<file path="src/rtl/pcnt.sv">
// Parametrised up/down counter with prescaler, wrap/saturate bounds, clamped
// parallel load and registered terminal-count / step strobes for cascading.
module pcnt #(
    parameter int WIDTH    = 4,
    parameter int MAX      = 15,
    parameter int PRESCALE = 1
) (
    input  logic             pcnt_clk,
    input  logic             pcnt_rst,
    input  logic             pcnt_en,
    input  logic             pcnt_dir,
    input  logic             pcnt_sat,
    input  logic             pcnt_load,
    input  logic [WIDTH-1:0] pcnt_din,
    output logic [WIDTH-1:0] pcnt_out,
    output logic             pcnt_tc,
    output logic             pcnt_step
);

    localparam int               PW       = (PRESCALE > 1) ? $clog2(PRESCALE) : 1;
    localparam logic [WIDTH-1:0] MAX_V    = WIDTH'(MAX);
    localparam logic [PW-1:0]    PRE_LAST = PW'(PRESCALE - 1);

    logic [WIDTH-1:0] cnt_q, cnt_d;
    logic [PW-1:0]    pre_q, pre_d;
    logic             tc_q, tc_d;
    logic             step_q, step_d;
    logic             at_top_s, at_bot_s;

    assign at_top_s = (cnt_q == MAX_V);
    assign at_bot_s = (cnt_q == {WIDTH{1'b0}});

    // Next-state: load beats tick beats hold; strobes are high only on tick edges.
    always_comb begin
        cnt_d  = cnt_q;
        pre_d  = pre_q;
        tc_d   = 1'b0;
        step_d = 1'b0;
        if (pcnt_load) begin
            if (pcnt_din > MAX_V) begin
                cnt_d = MAX_V;
            end else begin
                cnt_d = pcnt_din;
            end
            pre_d = {PW{1'b0}};
        end else if (pcnt_en) begin
            if (pre_q == PRE_LAST) begin
                pre_d  = {PW{1'b0}};
                step_d = 1'b1;
                if (pcnt_dir) begin
                    if (at_top_s) begin
                        tc_d = 1'b1;
                        if (pcnt_sat) begin
                            cnt_d = MAX_V;
                        end else begin
                            cnt_d = {WIDTH{1'b0}};
                        end
                    end else begin
                        cnt_d = cnt_q + WIDTH'(1'b1);
                    end
                end else begin
                    if (at_bot_s) begin
                        tc_d = 1'b1;
                        if (pcnt_sat) begin
                            cnt_d = {WIDTH{1'b0}};
                        end else begin
                            cnt_d = MAX_V;
                        end
                    end else begin
                        cnt_d = cnt_q - WIDTH'(1'b1);
                    end
                end
            end else begin
                pre_d = pre_q + PW'(1'b1);
            end
        end else begin
            pre_d = pre_q;
        end
    end

    // State and strobe registers with asynchronous active-low reset.
    always_ff @(posedge pcnt_clk or negedge pcnt_rst) begin
        if (!pcnt_rst) begin
            cnt_q  <= {WIDTH{1'b0}};
            pre_q  <= {PW{1'b0}};
            tc_q   <= 1'b0;
            step_q <= 1'b0;
        end else begin
            cnt_q  <= cnt_d;
            pre_q  <= pre_d;
            tc_q   <= tc_d;
            step_q <= step_d;
        end
    end

    assign pcnt_out  = cnt_q;
    assign pcnt_tc   = tc_q;
    assign pcnt_step = step_q;

endmodule

</file>
<file path="config.mk">
export PLATFORM = ihp-sg13g2
export DESIGN_NAME = pcnt
export DESIGN_NICKNAME = d
export VERILOG_FILES = /design/src/rtl/pcnt.sv
export SDC_FILE = /design/constraint.sdc
export NUM_CORES = 1
export LEC_CHECK = 0
export BUFFER_PORTS_ARGS = -buffer_cell sg13g2_buf_2
export CAP_MARGIN = 25
export CORE_AREA = 20 20 83 86
export CTS_BUF_LIST = sg13g2_buf_4 sg13g2_buf_8 sg13g2_buf_16
export DETAILED_ROUTE_END_ITERATION = 7
export DIE_AREA = 0 0 103 106
export PLACE_DENSITY_LB_ADDON = 0.08
export SYNTH_ARGS = -nofsm -noshare
export SYNTH_HDL_FRONTEND = slang
export SYNTH_SLANG_ARGS = --single-unit
</file>
<file path="constraint.sdc">
create_clock -name pcnt_clk -period 1.02 [get_ports pcnt_clk]
set_input_delay 0.153 -clock pcnt_clk [delete_from_list [all_inputs] [get_ports pcnt_clk]]
set_output_delay 0.153 -clock pcnt_clk [all_outputs]
set_load 0.02 [all_outputs]
</file>
Yosys cells after proc, flatten, opt, wreduce, memory -nomap -nowiden --
Index checks and enable logic that the tools add are counted.
Storage, ports and cells: memories kept 0, flip-flop bits (word level) 7, bits in latches 0, output and inout port bits 6, memory bits (writable) 0, memory bits (read-only) 0
Cells by class: bitwise gates (word level) 0, $add $sub $neg 3, shifts and indexed selects 0, equality and inequality tests 2, order comparisons 0, reduce and logical (&&, ||, !) cells 3, mux-type cells 20, multipliers 0, div/mod/pow operators 0
Operators by type and width (number):
- 2-to-1 mux 4 bit | 8
- 2-to-1 mux 1 bit | 12
- adder 4 x 1 -> 4 bit (second input constant) | 1
- == test 4 bit (second input constant) | 1
- logical NOT 4 bit | 1
- subtractor 4 x 1 -> 4 bit (second input constant) | 1
- != test 2 bit (second input constant) | 1
- AND reduction 2 bit | 1
- nonzero test 2 bit | 1
- adder 1 bit (second input constant) | 1

Longest topological paths before layout --
Gate-level depths: netlist of the first run.
depth after elaboration 6, mapped depth 5, gate-level depth less buffers 4

Worst setup path after synthesis of the first run --
Ideal clock, no wire load.
path type flip-flop to flip-flop, start register cnt_q[1], in the netlist pcnt_out[1], end register cnt_q[3], in the netlist pcnt_out[3], arrival time 788 ps, library setup time 127 ps, buffers on the path 1, clock period less this slack 915 ps, slack 105 ps, stages on the path, launching flop included 6, cell sequence dfrbpq_1 > buf_16 > nor4_2 > a21o_1 > a21oi_1 > o21ai_1
Between the ends: longest elaborated chain between the ends 6, elaborated cells on any way between the ends 10, those cells by class 2 x add/sub; 1 x eq/ne; 6 x mux; 1 x reduce/logical
Ends and longest elaborated chain:
- start, declared | RTL line 24 | logic [WIDTH-1:0] cnt_q, cnt_d;
- start signal, assigned | RTL line 84 | cnt_q <= {WIDTH{1'b0}};
- start signal, assigned | RTL line 89 | cnt_q <= cnt_d;
- subtractor 4 x 1 -> 4 bit (tied with other cells) | RTL line 70 | cnt_d = cnt_q - WIDTH'(1'b1);
- 2-to-1 mux 4 bit, on equally long branches | RTL line 62, 51
- 2-to-1 mux 4 bit (*) | RTL line 50 | if (pcnt_dir) begin
- 2-to-1 mux 4 bit (*) | RTL line 47 | if (pre_q == PRE_LAST) begin
- 2-to-1 mux 4 bit (*) | RTL line 46 | end else if (pcnt_en) begin
- 2-to-1 mux 4 bit (*) | RTL line 39 | if (pcnt_load) begin
Every way passes the cells marked *; elsewhere a longest branch is shown, timed or not. The select of a mux whose other input is x is not followed. A chain may end at the register's enable or synchronous reset.

Final worst setup path of the first run --
Same ends and word-level chain as after synthesis.

==> impl_metrics.json, run 1 <==
{
  "initial_core_util_pct": 21.7,
  "ir_worst_vdd_mv": 3.49,
  "synth_cell_types": 21,
  "first_global_vias": 487,
  "tritoncts": "built",
  "maxCapViolCount": 0,
  "finalWirelength_um": 1820,
  "hold_viol": 0,
  "htreeDepth": 1,
  "rsz0062_at_grt": "no",
  "rrSetupSlack_ns": 0.11,
  "synthCells": 56,
  "grt_max_degree": 8,
  "hold_depth": 3,
  "min_from": "pcnt_din[0]",
  "core_um2": 3770,
  "die_h_um": 106,
  "regArea_um2": 296,
  "power_uw": 637,
  "cts_num_sinks": 6,
  "worstSetupStartpoint": "pcnt_out[1]",
  "cp_max_fo": 5,
  "dieArea_um2": 10900,
  "ys_seq_elements": 6,
  "row_count": 16,
  "diodes": 0,
  "fin_skew_ns": 0.000582,
  "yosys_warnings": 1,
  "layout.nets": 87,
  "synth_nets": 66,
  "cts_setup_buffers": 0,
  "grt_pass1_wl_um": 2890,
  "leakage_nw": 177,
  "drc": 0,
  "timing.rr.end": "pcnt_out[3]",
  "rr_startpoint": "pcnt_out[1]",
  "clkLatencyLatePin_ns": 0.16,
  "startpoint_type": "flop",
  "final.period_utilization_pct": 89.1,
  "syn_area_um2": 818,
  "worst-setup-path-type": "reg -> reg",
  "drtAntennaViolNets": 0,
  "drive_gt1_share_pct": 30.7,
  "drt_pass1_iterations": 4,
  "period_needed_ns": 0.909,
  "dr_total_vias": 438,
  "worstPathArrival_ns": 0.94,
  "tapCellCount": 0,
  "wl_per_cell_um": 24.3,
  "hold_path_end": "pcnt_out[0]",
  "drv_fanout": 0,
  "critPathRequiredTime_ns": 1.05,
  "fin_tns_setup_ns": 0,
  "io_pins": 16,
  "root_buffer": "buf_4",
  "cts_buffers": 3,
  "gp_congestion": 0.489,
  "nFillCells": 288,
  "p_per_area_nw_per_um2": 678,
  "ys_seq_area_share_pct": 35.9,
  "place_hpwl_um": 1530,
  "grt_overflow": 0,
  "r2r_cells": 4,
  "antenna_found_initial": 0,
  "fp.dieW_um": 103,
  "max_slew_margin_pct": 91.5,
  "port_buffers": 15,
  "status": "finished, final reports clean",
  "syn_to_final_growth_pct": 14.9,
  "clk_pin_slew_ns": 0.03,
  "vias_per_cell": 5.84,
  "clockBufferDepth": 2,
  "worst_slew_pin_slew_ns": 0.214,
  "grtUsageTotal_pct": 2.49,
  "min_path_type": "in -> reg",
  "multi_input_area_um2": 386,
  "crit_path_end_kind": "flop",
  "drtIter0Drc": 4,
  "report.final.slew_viol_count": 0,
  "timing.fmax_mhz": 1100,
  "setup_violations": 0,
  "syn_area_per_cell_um2": 14.6
}
[layout make-up]
class,count,share of cell area (%)
flip-flops and latches,6,31.5
repair buffers,20,18.7
inverters,7,4.05
multi-input cells,39,41.1
clock buffers,3,4.63
[where the power goes]
group / internal, mW / switching, mW
clock: 0.107 / 0.0547
combinational: 0.0510 / 0.0691
sequential: 0.338 / 0.0172
total: 0.496 / 0.141
[sequential cells by signal, summed over array words and instances, names as in the netlist]
register   cells
pcnt_out       4
pcnt_tc        1
pcnt_step      1
[per-layer routing]
layer | routed length, um | global-route usage (%)
Metal5 | 0 | 0
Metal4 | 18 | 0
Metal3 | 819 | 4.08
Metal2 | 985 | 6.16
[synth_stat cells, drive strengths merged]
cell    n  share of area (%)
o21ai   8                8.9
inv     7                4.7
a21oi   6                6.7
dfrbpq  6                 36
nand2   6                5.3
a22oi   4                5.3
buf     4                 12
nor2b   3                3.3
nor2    2                1.8
nor4    2                4.0
a21o    1                1.6
a221oi  1                1.8
and2    1                1.1
and4    1                1.8
nand2b  1                1.8
nand3   1                1.1
nor3    1                1.1
xor2    1                1.8
[layout by cell type, fill, tap and decap left out, drive strengths merged, types with 2 or more instances in the layout]
cell type / Yosys / final
inv: 7 / 7
o21ai: 8 / 8
nor2b: 3 / 3
nor4: 2 / 2
nor2: 2 / 2
a22oi: 4 / 4
buf: 4 / 23
dfrbpq: 6 / 6
a21oi: 6 / 6
nand2: 6 / 6
[worst max path at each step]
stage	slack, ns	cells after the start	endpoint
3_5_place_dp	0.07	5	pcnt_out[2]
2_1_floorplan	0.10	5	pcnt_out[3]
6_report	0.11	4	pcnt_out[3]
5_1_grt	0.04	4	pcnt_out[3]
4_1_cts	0.05	5	pcnt_out[2]
3_3_place_gp	0.06	5	pcnt_out[2]
[kinds of logic after synthesis]
kind of cell    synth area share, %
buf+inv                        16.9
xor+xnor                       1.77
simple gates                   21.3
flops                          35.9
compound gates                 24.2
[worst max-delay path: stages (launching register included)]
cell	delay, ns
dfrbpq_1	0.23
nor4_2	0.22
a21o_1	0.17
a21oi_1	0.07
o21ai_1	0.10
[metrics by stage]
stage	hold slack, ns	instances	util [%]	cell area, um2	setup WS [ns]
after floorplan	0.250	56	-	818	0.105
after global placement	0.334	72	23.7	893	0.0559
after detailed placement	0.328	72	23.7	893	0.0658
after CTS	0.159	75	24.8	936	0.0498
after global routing	0.174	75	24.9	940	0.0354
final	0.163	75	24.9	940	0.111
[timing repair]
item                                    4_1_cts  5_1_grt
resized for setup                             0        2
hold buffers                                  0        0
endpoints found under the setup margin        0        1
No activity file was read; power rests on OpenSTA's default activity.
==> inputs of run 2 (changes only) <==
Settings changed: GPL_ROUTABILITY_DRIVEN from default to 0, GPL_TIMING_DRIVEN from default to 0.
==> run 2 against run 1 <==
Worst setup slack got worse by 0.042 ns. Via count down 2.1%. Final area rose by 9.5%. Sequential power barely moved. Count of clock-buffer cells in the layout did not move. First-iteration DRC count increased by 130%. Critical path depth up 2. Combinational power is 23% higher. Critical endpoint unchanged. Largest power group unchanged.
==> impl_metrics.json, run 2 (synthesis results as in run 1) <==
{
  "status": "finished, final reports clean",
  "seqPwrFrac_pct": 53.5,
  "p_clk_share_pct": 24.1,
  "worst_slack_ns": 0.0683,
  "drc": 0,
  "grt_max_degree": 9,
  "fp.dieW_um": 103,
  "fin_skew_ns": 0.000620,
  "cp_max_fo": 8,
  "report.final.slew_viol_count": 0,
  "diodes": 0,
  "htreeDepth": 1,
  "drt_pass1_iterations": 2,
  "drv_fanout": 0,
  "final_common_cell": "buf_2",
  "crit_slowest_cell": "nor4_2",
  "crit_path_end_kind": "flop",
  "critPathRequiredTime_ns": 1.06,
  "p_comb_share_pct": 22.4,
  "cp_slowest_stage_delay_ns": 0.23,
  "grt_overflow": 0,
  "power.switching_uw": 140,
  "startpoint_type": "flop",
  "cpMostUsedCell": "o21ai_1",
  "final_cell_mix": "13 x buf_2, 8 x o21ai_1, 7 x inv_1",
  "worstPathArrival_ns": 0.99,
  "dr_total_vias": 429,
  "p_int_uw": 521,
  "worst-setup-path-type": "reg -> reg",
  "min_path_type": "in -> reg",
  "largest_reg_flops": 4,
  "drive_gt1_share_pct": 33.3,
  "hold_viol": 0,
  "grtUsageTotal_pct": 2.39,
  "root_buffer": "buf_4",
  "p_per_area_nw_per_um2": 643,
  "p_sw_share_pct": 21.2,
  "tapCellCount": 0,
  "timing.fmax_mhz": 1050,
  "critPathBufInv": 2,
  "layout.nets": 90,
  "wl_per_cell_um": 22.7,
  "antenna_found_initial": 0,
  "hold_depth": 2,
  "place_hpwl_um": 1440,
  "cp.depth": 6,
  "grt_pass1_wl_um": 2820,
  "max_slew_margin_pct": 91.3,
  "path_delay_family": "simple AND/OR/NAND/NOR gates",
  "leakage_nw": 173,
  "core_um2": 3770,
  "final.period_utilization_pct": 93.3,
  "hold_slack_ns": 0.154,
  "rsz0062_at_grt": "no",
  "first_global_vias": 469,
  "initial_core_util_pct": 21.7,
  "io_pins": 16,
  "port_buffers": 13,
  "cts_buffers": 3,
  "finalWirelength_um": 1770,
  "clk_pin_slew_ns": 0.03,
  "period_needed_ns": 0.952,
  "r2r_cells": 6,
  "maxCapViolCount": 0,
  "holdBufCountCts": 0,
  "ir_worst_vdd_mv": 2.38,
  "die_h_um": 106,
  "syn_to_final_growth_pct": 25.7,
  "setup_violations": 0,
  "cts_num_sinks": 6,
  "fin_tns_setup_ns": 0,
  "row_count": 16,
  "cp_cell_sequence": "buf_8 > nor4_2 > buf_1 > a21oi_1 > o21ai_1 > o21ai_1",
  "drtIter0Drc": 9,
  "clockBufferDepth": 2,
  "dieArea_um2": 10900,
  "worst_slew_pin_slew_ns": 0.218,
  "drtAntennaViolNets": 0,
  "post-place-ws_ns": -0.0919,
  "clkLatencyLatePin_ns": 0.16,
  "tritoncts": "built",
  "vias_per_cell": 5.50
}
## run 2: cell types whose count changed in the layout (fill, tap and decap cells not counted), sizes merged
cell / change
buf: +3
## run 2: routing by layer
layer | GRT usage [%] | routed length, um
Metal2 | 5.89 | 991
Metal5 | 0 | 0
Metal4 | 0 | 0
Metal3 | 3.95 | 782
## run 2: through the flow
| step | total power [mW] | instances | instance area (um2) | util [%] |
|---|---|---|---|---|
| after floorplan | 0.452 | 56 | 818 | - |
| after global placement | 0.499 | 69 | 936 | 24.8 |
| after detailed placement | 0.504 | 74 | 973 | 25.8 |
| after CTS | 0.674 | 79 | 1040 | 27.5 |
| after global routing | 0.700 | 78 | 1030 | 27.3 |
| final | 0.662 | 78 | 1030 | 27.3 |
## run 2: worst reg2reg max path, stage delays in order (launching register included)
cell and delay [ns]:
dfrbpq_2 0.19, buf_8 0.08, nor4_2 0.23, buf_1 0.12, a21oi_1 0.04, o21ai_1 0.10, o21ai_1 0.08
## run 2: power by group through the flow
stage / logic [mW] / registers [mW] / clock network, mW
2_1_floorplan: 0.0884 / 0.364 / 0
3_3_place_gp: 0.142 / 0.357 / 0
3_5_place_dp: 0.152 / 0.352 / 0
4_1_cts: 0.156 / 0.352 / 0.167
5_1_grt: 0.165 / 0.356 / 0.179
6_report: 0.148 / 0.354 / 0.159
## run 2: layout make-up
cell class	count	area [um2]
inverters	7	38.1
plain buffers	2	30.8
repair buffers	21	225
flip-flops and latches	6	299
clock buffers	3	43.5
fillers	283	2750
multi-input cells	39	392
## run 2: timing repair
item / 4_1_cts / 5_1_grt
resized for setup: 4 / 9
pin swaps: 1 / 5
setup buffers: 2 / 2
setup endpoints to repair: 4 / 4
gates cloned: 0 / 0
## run 2: path summary, 6_finish.rpt
kind	end	slack [ns]	from
hold reg to reg	pcnt_out[2]	0.34	pcnt_out[2]
setup / recovery	pcnt_out[3]	0.07	pcnt_out[2]
min in group asynchronous	pcnt_out[2]	0.22	pcnt_rst
setup reg to reg	pcnt_out[3]	0.07	pcnt_out[2]
hold / removal	pcnt_out[0]	0.15	pcnt_load
max in group asynchronous	pcnt_out[1]	0.78	pcnt_rst
